[config.mk]
export PLATFORM = asap7
export DESIGN_NAME = onehot_rr_arbiter
export DESIGN_NICKNAME = d
export VERILOG_FILES = /design/src/rtl/arb_pkg.sv /design/src/rtl/rr_pick.sv /design/src/rtl/onehot_rr_arbiter.sv
export SDC_FILE = /design/constraint.sdc
export NUM_CORES = 1
export LEC_CHECK = 0
export BUFFER_PORTS_ARGS = -buffer_cell BUFx2_ASAP7_75t_R
export CAP_MARGIN = 30
export CORE_ASPECT_RATIO = 0.8
export CORE_MARGIN = 2
export CORE_UTILIZATION = 51
export CORNER = TC
export CTS_BUF_LIST = BUFx4_ASAP7_75t_R BUFx8_ASAP7_75t_R
export DETAILED_ROUTE_END_ITERATION = 8
export PLACE_DENSITY = 0.73
export SLEW_MARGIN = 20
export SYNTH_ARGS = -nofsm -noshare
export SYNTH_HDL_FRONTEND = slang
export SYNTH_SLANG_ARGS = --single-unit
[constraint.sdc]
# times in ps, capacitances in fF
create_clock -name clk -period 1130 [get_ports clk]
set_clock_uncertainty 5 [all_clocks]
set_input_delay 226 -clock clk [delete_from_list [all_inputs] [get_ports clk]]
set_output_delay 226 -clock clk [all_outputs]
set_load 5 [all_outputs]
[src/rtl/arb_pkg.sv]
// Shared types and widths for the one-hot round-robin arbiter.
package arb_pkg;

  localparam int REQ_W = 16;
  localparam int IDX_W = 4;

  typedef enum logic {
    IDLE = 1'b0,
    HOLD = 1'b1
  } state_e;

endpackage

[src/rtl/rr_pick.sv]
// Combinational round-robin selector: first set request at or above ptr, wrapping 15->0.
module rr_pick
  import arb_pkg::*;
(
  input  logic [REQ_W-1:0] req,
  input  logic [IDX_W-1:0] ptr,
  output logic [REQ_W-1:0] gnt,
  output logic [IDX_W-1:0] idx,
  output logic             any
);

  logic [IDX_W-1:0] cand_s;

  // Scan downward in offset so the smallest offset from ptr is the last to win.
  always_comb begin
    idx    = {IDX_W{1'b0}};
    cand_s = {IDX_W{1'b0}};
    any    = |req;
    for (int i = REQ_W - 1; i >= 0; i--) begin
      cand_s = ptr + IDX_W'(i);
      idx    = req[cand_s] ? cand_s : idx;
    end
    gnt = any ? ({{(REQ_W-1){1'b0}}, 1'b1} << idx) : {REQ_W{1'b0}};
  end

endmodule

[src/rtl/onehot_rr_arbiter.sv]
// Round-robin arbiter with a registered one-hot grant and valid/ready handshake.
// Define ONEHOT_ARB_IDX_EN to add the registered binary grant_idx output.
module onehot_rr_arbiter
  import arb_pkg::*;
#(
  parameter logic [IDX_W-1:0] PTR_RESET = 4'd0
)
(
  input  logic             clk,
  input  logic             rst_n,
  input  logic [REQ_W-1:0] req,
  input  logic             out_ready,
  output logic             out_valid,
  output logic [REQ_W-1:0] grant_onehot
`ifdef ONEHOT_ARB_IDX_EN
  ,
  output logic [IDX_W-1:0] grant_idx
`endif
);

  state_e           state_q;
  logic [IDX_W-1:0] ptr_q;
  logic [IDX_W-1:0] nxt_ptr_q;
  logic [REQ_W-1:0] grant_q;
`ifdef ONEHOT_ARB_IDX_EN
  logic [IDX_W-1:0] idx_q;
`endif

  logic             hs_s;
  logic [IDX_W-1:0] ptr_sel_s;
  logic [REQ_W-1:0] pick_gnt_s;
  logic [IDX_W-1:0] pick_idx_s;
  logic             pick_any_s;

  // On a handshake the pick must already use the advanced pointer to avoid a bubble.
  always_comb begin
    hs_s = (state_q == HOLD) && out_ready;
    if (hs_s) begin
      ptr_sel_s = nxt_ptr_q;
    end else begin
      ptr_sel_s = ptr_q;
    end
  end

  rr_pick u_pick (
    .req (req),
    .ptr (ptr_sel_s),
    .gnt (pick_gnt_s),
    .idx (pick_idx_s),
    .any (pick_any_s)
  );

  // Grant FSM: nxt_ptr_q remembers granted index + 1 so the pointer advances only on handshake.
  always_ff @(posedge clk or negedge rst_n) begin
    if (!rst_n) begin
      state_q   <= IDLE;
      ptr_q     <= PTR_RESET;
      nxt_ptr_q <= PTR_RESET;
      grant_q   <= {REQ_W{1'b0}};
`ifdef ONEHOT_ARB_IDX_EN
      idx_q     <= {IDX_W{1'b0}};
`endif
    end else begin
      case (state_q)
        IDLE: begin
          if (pick_any_s) begin
            state_q   <= HOLD;
            grant_q   <= pick_gnt_s;
            nxt_ptr_q <= pick_idx_s + 4'd1;
`ifdef ONEHOT_ARB_IDX_EN
            idx_q     <= pick_idx_s;
`endif
          end else begin
            state_q <= IDLE;
            grant_q <= {REQ_W{1'b0}};
          end
        end
        HOLD: begin
          if (hs_s) begin
            ptr_q <= nxt_ptr_q;
            if (pick_any_s) begin
              state_q   <= HOLD;
              grant_q   <= pick_gnt_s;
              nxt_ptr_q <= pick_idx_s + 4'd1;
`ifdef ONEHOT_ARB_IDX_EN
              idx_q     <= pick_idx_s;
`endif
            end else begin
              state_q <= IDLE;
              grant_q <= {REQ_W{1'b0}};
`ifdef ONEHOT_ARB_IDX_EN
              idx_q   <= {IDX_W{1'b0}};
`endif
            end
          end else begin
            state_q <= HOLD;
          end
        end
        default: begin
          state_q <= IDLE;
          grant_q <= {REQ_W{1'b0}};
        end
      endcase
    end
  end

  assign out_valid    = (state_q == HOLD);
  assign grant_onehot = grant_q;
`ifdef ONEHOT_ARB_IDX_EN
  assign grant_idx    = idx_q;
`endif

endmodule

**After elaboration in Yosys (flattened, before gate mapping)**

Index checks and enable logic that the tools add are counted.
Widths: inputs -> output; s select.

- Output and inout bits: 17
- Logic and storage cells: 99
- Register bits: 25
- Input port bits: 19

- Bitwise logic cells: 1
- Equal/unequal tests: 1
- $add $sub $neg: 16
- Multiplexer cells: 58
- Order comparisons: 16
- Shifts and indexed selects: 1
- Reduce and logical (&&, ||, !) cells: 2

Operator list:

| kind | count |
|---|---|
| $lt 4x5->1 const B | 16 |
| $mux 4 | 19 |
| $bmux 1 s4 | 16 |
| $add 4x4->4 const B | 8 |
| $mux 16 | 2 |
| $pmux 16 s2 | 1 |
| $mux 1 | 18 |
| $add 4x3->4 const B | 4 |
| $reduce_or 16->1 | 1 |
| $shl 1x4->16 const A | 1 |
| $add 4x1->4 const B | 2 |
| $add 4x2->4 const B | 2 |
| $pmux 4 s2 | 1 |
| $ne 2x1->1 const B | 1 |
| $pmux 1 s2 | 1 |
| $logic_and 1x1->1 | 1 |
| $not 1->1 | 1 |

**Longest topological paths before layout**

Gate-level depths: netlist of run 1.

- Depth after elaboration: 25
- Gate-level depth with buffers: 19
- Gate-level depth less buffers: 15

**Modules after synthesis**

A second synthesis of run 1 with hierarchy kept.

- Cell total of the unflattened synthesis: 482
- Area, all modules: 56.191 um^2

Modules (own cells, without submodules):

| module | cells an instance | instances | area each (um^2) | sequential area each (um^2) |
|---|---|---|---|---|
| rr_pick | 391 | 1 | 40.197 | 0.000 |
| onehot_rr_arbiter | 91 | 1 | 15.994 | 9.477 |

**Least setup slack after synthesis of run 1**

No wires, ideal clock.

- Kind: input-to-reg
- Start: in out_ready
- End: reg nxt_ptr_q[1]
- Path buffers: 3
- Slack: 419.2 ps
- Stages on the path: 16
- Data arrival time: 680.2 ps
- Setup time: 25.6 ps
- Required time: 1,099.4 ps
- Cells stage by stage: BUFx2 -> BUFx2 -> AND4x1 -> OR4x1 -> OA22x2 -> AND2x2 -> AO21x1 -> AND2x2 -> OR4x1 -> OR4x1 -> AND3x1 -> OA211x2 -> AO32x1 -> BUFx6f -> OR3x1 -> OAI21x1

- Longest elaborated chain between the ends: 25
- Elaborated cells on any way between the ends: 70
- Classes of those cells: add/sub (16); eq/ne (1); mux (52); reduce/logical (1)

Ends and longest elaborated chain:

| item | line | RTL |
|---|---|---|
| from (decl) | onehot_rr_arbiter.sv:12 | `input logic out_ready,` |
| $logic_and 1x1->1 (*) | onehot_rr_arbiter.sv:37 | `hs_s = (state_q == HOLD) && out_ready;` |
| $mux 4 | n/a |  |
| $add 4x4->4 | rr_pick.sv:20 | `cand_s = ptr + IDX_W'(i);` |
| $bmux 1 s4 | rr_pick.sv:21 | `idx = req[cand_s] ? cand_s : idx;` |
| $mux 1 (not written as such) | rr_pick.sv:21 |  |
| $mux 4 (16 in series) | rr_pick.sv:21 |  |
| $add 4x1->4 | onehot_rr_arbiter.sv:69, onehot_rr_arbiter.sv:84 |  |
| $mux 4 | onehot_rr_arbiter.sv:66, onehot_rr_arbiter.sv:81 |  |
| $mux 4 | onehot_rr_arbiter.sv:79 | `if (hs_s) begin` |
| $pmux 4 s2 | onehot_rr_arbiter.sv:64 | `case (state_q)` |
| to (signal assigned) | onehot_rr_arbiter.sv:69 | `nxt_ptr_q <= pick_idx_s + 4'd1;` |
| to (signal assigned) | onehot_rr_arbiter.sv:84 | `nxt_ptr_q <= pick_idx_s + 4'd1;` |
| to (decl) | onehot_rr_arbiter.sv:23 | `logic [IDX_W-1:0] nxt_ptr_q;` |

Every way passes the cells marked *; elsewhere a longest branch is shown, timed or not. The select of a mux whose other input is x is not followed.
A chain may end at the register's enable or synchronous reset.

**Final worst setup path of run 1**

- Start: in out_ready
- End: reg nxt_ptr_q[3]

The elaborated chain is that of the path after synthesis.

==> impl_results.md, run 1 <==
* Hold depth at 2
* Top FF cell, synth: DFFASRHQNx1
* Fin. Hold Viols at 0
* Share of layout cells above drive strength 1 at a little under two fifths
* Placed cell areas at approximately 65 µm²
* First-pass GRT wire length at 2.551 mm
* Clock buffer depth at 2
* Startpoint types: input port
* CP required at between 1000 and 1500 ps
* TritonCTS clock tree: built
* Post-CTS resize count at 0
* Gr ovfl total at 0
* CTS Root Cell: BUFx4
* Crit path kind: in2reg
* Num ports at 36
* Ys async rst share at 100.0%
* Setup bufs post-CTS at 0
* Wire per inst at between 2 and 3 µm
* CTS Sinks at 25
* Final instance area at 65.11 µm²
* Slowest-stage cell, CP: OR3x1
* DIE WIDTH at between 15 and 20 µm
* Seq cells post-synth at 25
* Family with the most delay on the worst path: simple AND/OR/NAND/NOR gates
* Mapped cell area at ~62 µm²
* Top-count cell post-synth: AO21x1
* F_max at between 1000 and 1500 MHz
* Initial DRC count at 235
* Post-DP HPWL at between 1 and 1.5 mm
* Setup violators final at 0
* Hold crit path type: reg2reg
* Status: finished clean
* Sequential fraction of the synthesis area at 15.19%
* Die height at between 10 and 15 µm
* Synth warn at 1
* Yosys top cell area share at between 15 and 20%
* Clock Pin Slew Worst Setup and Hold Paths at 27 ps
* Unrepaired setup endpoints after global routing: no
* Cts bufs inserted at 3
* Worst-skew pair later-pin latency at approximately 55 ps
* Synth Instances at roughly 540
* Worst Setup End Kind: register
* Post-layout min period at around 890 ps
* Nets at approximately 580
* CP Depth at 16
* Slew @ Worst Pin at 148.9 ps
* I/O Buffers at 35
* Die area at between 200 and 250 µm²
* Via Count at 5716
* CP arrival at 921 ps
* Cell Rows at 36
* Largest net degree at the start of global routing at approximately 40
* Synthesis-to-finish area growth at 4.346%
* Area contributors post-synth: DFFASRHQNx1 (15%), OA211x2 (6.7%), AO21x1 (6.2%), AND4x1 (6.1%), AND2x2 (5.3%)
* DR pass1 iterations at 5
* Unique masters post-synth at 44
* Maxcap violations at 0
* Crit Path Max Fanout at 40
* Ant diodes at 0
* Core area at about 120 µm²
* DRC at 0
* Top cell type by total area after synthesis: DFFASRHQNx1
* Slowest Stage Delay on Critical Path at about 74 ps
* Via density at ~9.0
* Slew HR at a little over half
* Max Transition Viols Final at 0
* WHS at around 64 ps
* Final GP Congestion at about 0.62
* Cell Chain, Critical Path: BUFx2, INVx3, OR3x1, NAND2x1, INVx2, OR2x2, OA211x2, AO21x1, OR2x2, OA21x2, OR4x1, AND3x1, OA211x2, AO32x1, AND4x2, AOI221x1
* Fin Setup TNS at 0 ps
* Fin crit share at between 70% and 80%
* CTS Hold Buffers Added at 0
* Worst R2R Path Depth at 15
* Synth top cells by count: AO21x1 (44), AND2x2 (38), AND4x1 (37), OA211x2 (36), INVx1 (32)
* Routed WL at about 1.6 mm
* Syn_area_per_cell at roughly 0.12 µm²
* Worst path bufs/invs at 3
* H-Tree Depth at 1
* Global-route usage over all layers at about 8.3%
* Vias in the first global route at 4914
* Antenna Nets Post-Route at 0
* Initial cell density of the core at roughly 52%
[registers in the layout (all words and copies together), names as in the netlist]
signal        count
grant_onehot     16
nxt_ptr_q         4
out_valid         1
ptr_q             4
[layout by cell type (no fill, tap or decap), types with 18 or more instances in the layout]
cell type | Yosys | routed
AND2x2 | 38 | 38
INVx1 | 32 | 32
BUFx2 | 22 | 35
OR3x1 | 19 | 19
AO21x1 | 44 | 44
AND3x1 | 21 | 21
DFFASRHQNx1 | 25 | 25
OR4x1 | 22 | 22
TIEHIx1 | 1 | 25
NOR2x1 | 21 | 21
OA211x2 | 36 | 36
NAND2x1 | 25 | 25
OA21x2 | 18 | 18
OR2x2 | 29 | 29
AND4x1 | 37 | 37
[cell families (layout without fill, tap and decap cells)]
logic type	Yosys count	count (layout)	share of synthesized area, %
XOR/XNOR	18	18	4.650
flip-flops	25	25	15.19
AND/OR/NAND/NOR	223	223	33.55
AO/OA/AOI/OAI	194	194	38.11
buffers and inverters	74	78	8.435
other	1	25	0.07009
[final cells by class]
| type | count | area, µm² |
|---|---|---|
| fillers | 657 | 54.56 |
| multi-input cells | 435 | 47.62 |
| flip-flops and latches | 25 | 9.477 |
| repair buffers | 36 | 2.639 |
| well taps | 72 | 2.100 |
| inverters | 38 | 1.793 |
| tie cells | 25 | 1.094 |
| clock buffers | 3 | 0.3062 |
| clock inverters | 1 | 0.08748 |
[tightest hold or removal path: stages (launching register included)]
cell	delay, ps
DFFASRHQNx1	56
INVx1	10
AO32x1	20
[per-layer routing]
layer  GRT usage [%]  wire length [µm]  share of wire, %  vias up
M7                 0                 0                 0        -
M6                 0                 0                 0        0
M5             1.157                39               2.4        0
M4             2.573               242                15       37
M3             15.86               766                47      519
M2             20.53               593                36     3113
M1                 -                 -                 -     2047
[final timing paths]
check / from / endpoint / slack, ps
setup reg to reg: nxt_ptr_q[1] / nxt_ptr_q[3] / 414
hold reg to reg: grant_onehot[0] / grant_onehot[0] / 64
max in group asynchronous: rst_n / nxt_ptr_q[3] / 914
setup / recovery: out_ready / nxt_ptr_q[3] / 239
min in group asynchronous: rst_n / grant_onehot[13] / 175
hold / removal: grant_onehot[0] / grant_onehot[0] / 64
[per-stage QoR]
step	std cells	utilization (%)	setup slack [ps]
final	635	54.41	239.0
after global routing	635	54.41	225.2
after CTS	635	54.41	259.6
after detailed placement	631	54.08	199.3
after global placement	631	54.08	213.7
after floorplan	559	-	419.2
Power of run 1 is left out: the tool's default activity adds up to more than one toggle a clock period on the data nets, which glitch-free logic cannot reach.
==> inputs of run 2 (changes only) <==
--- a/config.mk
+++ b/config.mk
@@ -13,7 +13,7 @@
 export CORNER = TC
 export CTS_BUF_LIST = BUFx4_ASAP7_75t_R BUFx8_ASAP7_75t_R
 export DETAILED_ROUTE_END_ITERATION = 8
-export PLACE_DENSITY = 0.73
+export PLACE_DENSITY = 0.76
 export SLEW_MARGIN = 20
 export SYNTH_ARGS = -nofsm -noshare
 export SYNTH_HDL_FRONTEND = slang
==> constraint.sdc (replaced) <==
# times in ps, capacitances in fF
create_clock -name clk -period 720 [get_ports clk]
set_clock_uncertainty 5 [all_clocks]
set_input_delay 144 -clock clk [delete_from_list [all_inputs] [get_ports clk]]
set_output_delay 144 -clock clk [all_outputs]
set_load 5 [all_outputs]
==> impl_results.md, run 2 (synthesized netlist as in run 1, its figures left out) <==
* Status: finished clean
* Highest metal used: M5
* Largest net degree at the start of global routing at 39
* Routed WL at between 1.5 and 2 mm
* Hold_sp: nxt_ptr_q[3]
* Setup violators final at 0
* Share of layout cells above drive strength 1 at 39.58%
* CP arrival at around 680 ps
* H-Tree Depth at 1
* TritonCTS clock tree: built
* Synthesis-to-finish area growth at 6.262%
* Final GP Congestion at between 0.6 and 0.7
* Via density at between 8 and 9
* Wire per inst at between 2 and 3 µm
* Die area at between 200 and 250 µm²
* Worst path bufs/invs at 2
* DRC at 0
* Fin crit share at about nine tenths
* Worst slack, placed at between 15 and 20 ps
* Most frequent cells in the layout: AO21x1 (44), AND2x2 (38), AND4x1 (37)
* Hold crit path type: reg2reg
* Worst-skew pair later-pin latency at 56 ps
* Vias in the first global route at 4956
* Crit path kind: in2reg
* CTS Root Cell: BUFx4
* Final instance area at between 60 and 70 µm²
* Fin Setup TNS at 0 ps
* Slowest-stage cell, CP: OR4x1
* Unrepaired setup endpoints after global routing: no
* Cell Rows at 36
* Worst Setup End Kind: register
* Family with the most delay on the worst path: compound AO/OA/AOI/OAI gates
* Startpoint types: input port
* DRT M2 WL at between 500 and 600 µm
* Initial cell density of the core at between 50% and 60%
* Critical Path Start: out_ready
* Post-DP HPWL at ~1.2 mm
* DIE WIDTH at between 15 and 20 µm
* CP required at 753 ps
* Num ports at 36
* M3 Wirelength at approximately 740 µm
* R2r startpoint: nxt_ptr_q[0]
* Max Transition Viols Final at 0
* Global-route usage over all layers at 8.192%
* I/O Buffers at 35
* Nets at 596
* Antenna Nets Post-Route at 0
* DR pass1 iterations at 4
* Slew HR at approximately 64%
* Most frequent CP cell: OR4x1
* Placed cell areas at between 60 and 70 µm²
* Slew @ Worst Pin at between 100 and 150 ps
* Gr ovfl total at 0
* Post-layout min period at around 650 ps
* F_max at roughly 1500 MHz
* Setup WS post-layout at between 70 and 80 ps
* CTS Sinks at 25
* WL M4 at ~270 µm
* Maxcap violations at 0
* Ant diodes at 0
* Post-CTS resize count at 0
* Clock buffer depth at 2
* First-pass GRT wire length at roughly 2.5 mm
* Clock Pin Slew Worst Setup and Hold Paths at 27 ps
* Setup bufs post-CTS at 0
* Fin. Hold Viols at 0
* Cts bufs inserted at 3
* Via Count at between 5000 and 6000
* Most common cell after layout, fill and taps aside: AO21x1
* Core area at 119.7 µm²
* Cell Chain, Critical Path: BUFx2, INVx3, OA21x2, OR4x1, OA22x2, OA211x2, AO21x1, AND2x2, OR4x1, OR4x1, AND3x1, OA211x2, AO32x1, OR3x1, OAI21x1
* Slowest Stage Delay on Critical Path at roughly 60 ps
* Crit Path Max Fanout at 34
* Initial DRC count at approximately 300
* Largest register FFs at 16
* Die height at between 10 and 15 µm
* CTS Hold Buffers Added at 0
==> run 2: changes by cell type in the layout (fill, tap and decap cells not counted) <==
cell    before  now
BUFx6f       0    1
BUFx3        1   13
==> run 2: path summary, 6_finish.rpt <==
kind	slack (ps)	to	cells after the start
max	72	nxt_ptr_q[1]	15
max reg2reg	88	nxt_ptr_q[3]	15
min in group asynchronous	94	grant_onehot[5]	1
min reg2reg	64	nxt_ptr_q[3]	1
min	64	nxt_ptr_q[3]	1
max in group asynchronous	589	grant_onehot[9]	1
==> run 2: worst reg2reg max path: stages (launching register included) <==
cell and delay (ps):
DFFASRHQNx1 103, INVx2 40, OR3x1 48, BUFx3 32, AO32x1 36, OAI22x1 28, OR2x2 29, AO21x1 31
NAND2x1 27, OR4x1 44, OR4x1 36, AND3x1 18, OA211x2 36, AO32x1 53, AND4x2 34, AOI221x1 14
==> run 2: final cells by class <==
type	instances	area (µm²)
fillers	649	53.36
multi-input cells	435	47.62
flip-flops and latches	25	9.477
inverters	38	1.793
tie cells	25	1.094
well taps	72	2.100
clock buffers	3	0.3062
clock inverters	1	0.08748
repair buffers	49	3.835
==> run 2: metal layers <==
metal	vias to the layer above	track usage [%]
M3	537	15.08
M1	2073	-
M4	46	2.294
M6	0	0
M5	0	1.406
M7	-	0
M2	3022	21.05
==> run 2: through the flow <==
stage / hold slack, ps / instances / util (%)
after floorplan: 57.22 / 559 / -
after global placement: 63.20 / 644 / 55.08
after detailed placement: 63.66 / 644 / 55.08
after CTS: 62.65 / 648 / 55.41
after global routing: 65.98 / 648 / 55.41
final: 64.33 / 648 / 55.41
Power of run 2 is left out for the same reason.
==> inputs of run 3 (changes only) <==
--- a/config.mk
+++ b/config.mk
@@ -5,15 +5,18 @@
 export SDC_FILE = /design/constraint.sdc
 export NUM_CORES = 1
 export LEC_CHECK = 0
+export ABC_AREA = 0
 export BUFFER_PORTS_ARGS = -buffer_cell BUFx2_ASAP7_75t_R
 export CAP_MARGIN = 30
+export CELL_PAD_IN_SITES_DETAIL_PLACEMENT = 0
+export CELL_PAD_IN_SITES_GLOBAL_PLACEMENT = 2
 export CORE_ASPECT_RATIO = 0.8
 export CORE_MARGIN = 2
-export CORE_UTILIZATION = 51
+export CORE_UTILIZATION = 36
 export CORNER = TC
 export CTS_BUF_LIST = BUFx4_ASAP7_75t_R BUFx8_ASAP7_75t_R
 export DETAILED_ROUTE_END_ITERATION = 8
-export PLACE_DENSITY = 0.76
+export PLACE_DENSITY = 0.82
 export SLEW_MARGIN = 20
 export SYNTH_ARGS = -nofsm -noshare
 export SYNTH_HDL_FRONTEND = slang
==> constraint.sdc (replaced) <==
# times in ps, capacitances in fF
create_clock -name clk -period 720 [get_ports clk]
set_clock_uncertainty 5 [all_clocks]
set_input_delay 144 -clock clk [delete_from_list [all_inputs] [get_ports clk]]
set_output_delay 144 -clock clk [all_outputs]
set_load 0.5 [all_outputs]
==> impl_results.md, run 3 (synthesized netlist as in run 1, its figures left out) <==
* Worst-skew pair later-pin latency at 55 ps
* Slew @ Worst Pin at ~130 ps
* CTS Root Cell: BUFx4
* Unrepaired setup endpoints after global routing: no
* CTS Hold Buffers Added at 0
* First-pass GRT wire length at around 2.7 mm
* Post-CTS resize count at 0
* Gr ovfl total at 0
* Fin crit share at 94.72%
* Non-filler cells, final at 663
* Setup violators final at 0
* Storage element area at about 9.5 µm²
* H-Tree Depth at 1
* DRT M2 WL at approximately 730 µm
* Setup bufs post-CTS at 0
* Clock buffer depth at 2
* DP Cell Count at approximately 660
* CP arrival at just over 700 ps
* Worst R2R Path Depth at 15
* Wire per inst at approximately 2.6 µm
* M3 Wirelength at ~740 µm
* Num ports at 36
* Max Transition Viols Final at 0
* Core area at around 170 µm²
* F_max at roughly 1500 MHz
* Synthesis-to-finish area growth at 7.010%
* Die height at 15.78 µm
* Slowest-stage cell, CP: DFFASRHQNx1
* Post-DP HPWL at ~1.4 mm
* Maxcap violations at 0
* CP required at 753 ps
* Most frequent cells in the layout: AO21x1 (44), AND2x2 (38), AND4x1 (37)
* Largest register FFs at 16
* Post-layout min period at 682.0 ps
* Initial cell density of the core at a little under two fifths
* Nets at about 600
* Clock Pin Slew Worst Setup and Hold Paths at approximately 28 ps
* Startpoint types: register
* Crit path kind: reg2reg
* Largest net degree at the start of global routing at 40
* Cell Chain, Critical Path: INVx4, NAND2x1, AO21x2, BUFx3, XNOR2x2, NOR2x1, NOR3x1, OA211x2, AO32x1, OR4x1, AND3x1, OA211x2, AO32x1, AND4x2, AOI221x1
* Crit Path Max Fanout at 38
* Cell Rows at between 40 and 50
* Slowest Stage Delay on Critical Path at ~110 ps
* WHS at around 63 ps
* Cts bufs inserted at 3
* Global-route usage over all layers at under 10%
* Worst slack, placed at slightly above 10 ps
* FILL cells at roughly 850
* Slew HR at roughly three fifths
* Final GP Congestion at about 0.63
* Hold depth at 1
* CTS Sinks at 25
* Most common cell after layout, fill and taps aside: AO21x1
* Via Count at 5675
* Initial DRC count at 223
* Setup WS post-layout at between 30 and 40 ps
* Status: finished clean
* WL M4 at roughly 230 µm
* Fin Setup TNS at 0 ps
* TritonCTS clock tree: built
* DR pass1 iterations at 4
* Fin. Hold Viols at 0
* Hold crit path type: reg2reg
* Vias in the first global route at about 4800
* DIE WIDTH at 18.72 µm
* Antenna Nets Post-Route at 0
* Die area at slightly below 300 µm²
* DRC at 0
* Multi-input gate area at 47.62 µm²
* Routed WL at about 1.7 mm
* I/O Buffers at 35
* Ant diodes at 0
* Via density at between 8 and 9
* Worst Setup End Kind: register
* Share of layout cells above drive strength 1 at roughly 40%
## run 3: final timing paths
kind	start	end	slack, ps
max	out_valid	nxt_ptr_q[3]	38
min in group asynchronous	rst_n	grant_onehot[3]	96
min	nxt_ptr_q[3]	nxt_ptr_q[3]	63
max reg2reg	out_valid	nxt_ptr_q[3]	38
max in group asynchronous	rst_n	grant_onehot[10]	588
min reg2reg	nxt_ptr_q[3]	nxt_ptr_q[3]	63
## run 3: final cells by class
type | instances | area share (%)
Clock buffer | 3 | 0.4585
Clock inverter | 1 | 0.08734
Timing Repair Buffer | 50 | 5.873
Tap cell | 86 | 3.755
Sequential cell | 25 | 14.19
Inverter | 38 | 2.686
Multi-Input combinational cell | 435 | 71.31
Tie cell | 25 | 1.638
## run 3: routing by layer
layer	vias to the layer above	global-route usage [%]	part of all wire, %
M7	-	0	0
M6	0	0	0
M5	0	0.8393	1.6
M4	32	1.952	13
M3	467	12.04	43
M2	3101	18.54	42
M1	2075	-	-
## run 3: per-stage QoR
step                utilization [%]  instance area [µm²]
finish                        39.30                66.78
global route                  39.30                66.78
CTS                           39.30                66.78
detailed placement            39.09                66.41
global placement              39.09                66.41
floorplan                         -                63.45
## run 3: worst max-delay path, delay by kind of cell (launching register included)
kind	cells	cell delay, ps
buf+inv	2	92
xor+xnor	1	52
simple gates	6	180
compound gates	6	206
flops	1	113
Power of run 3 is left out for the same reason.
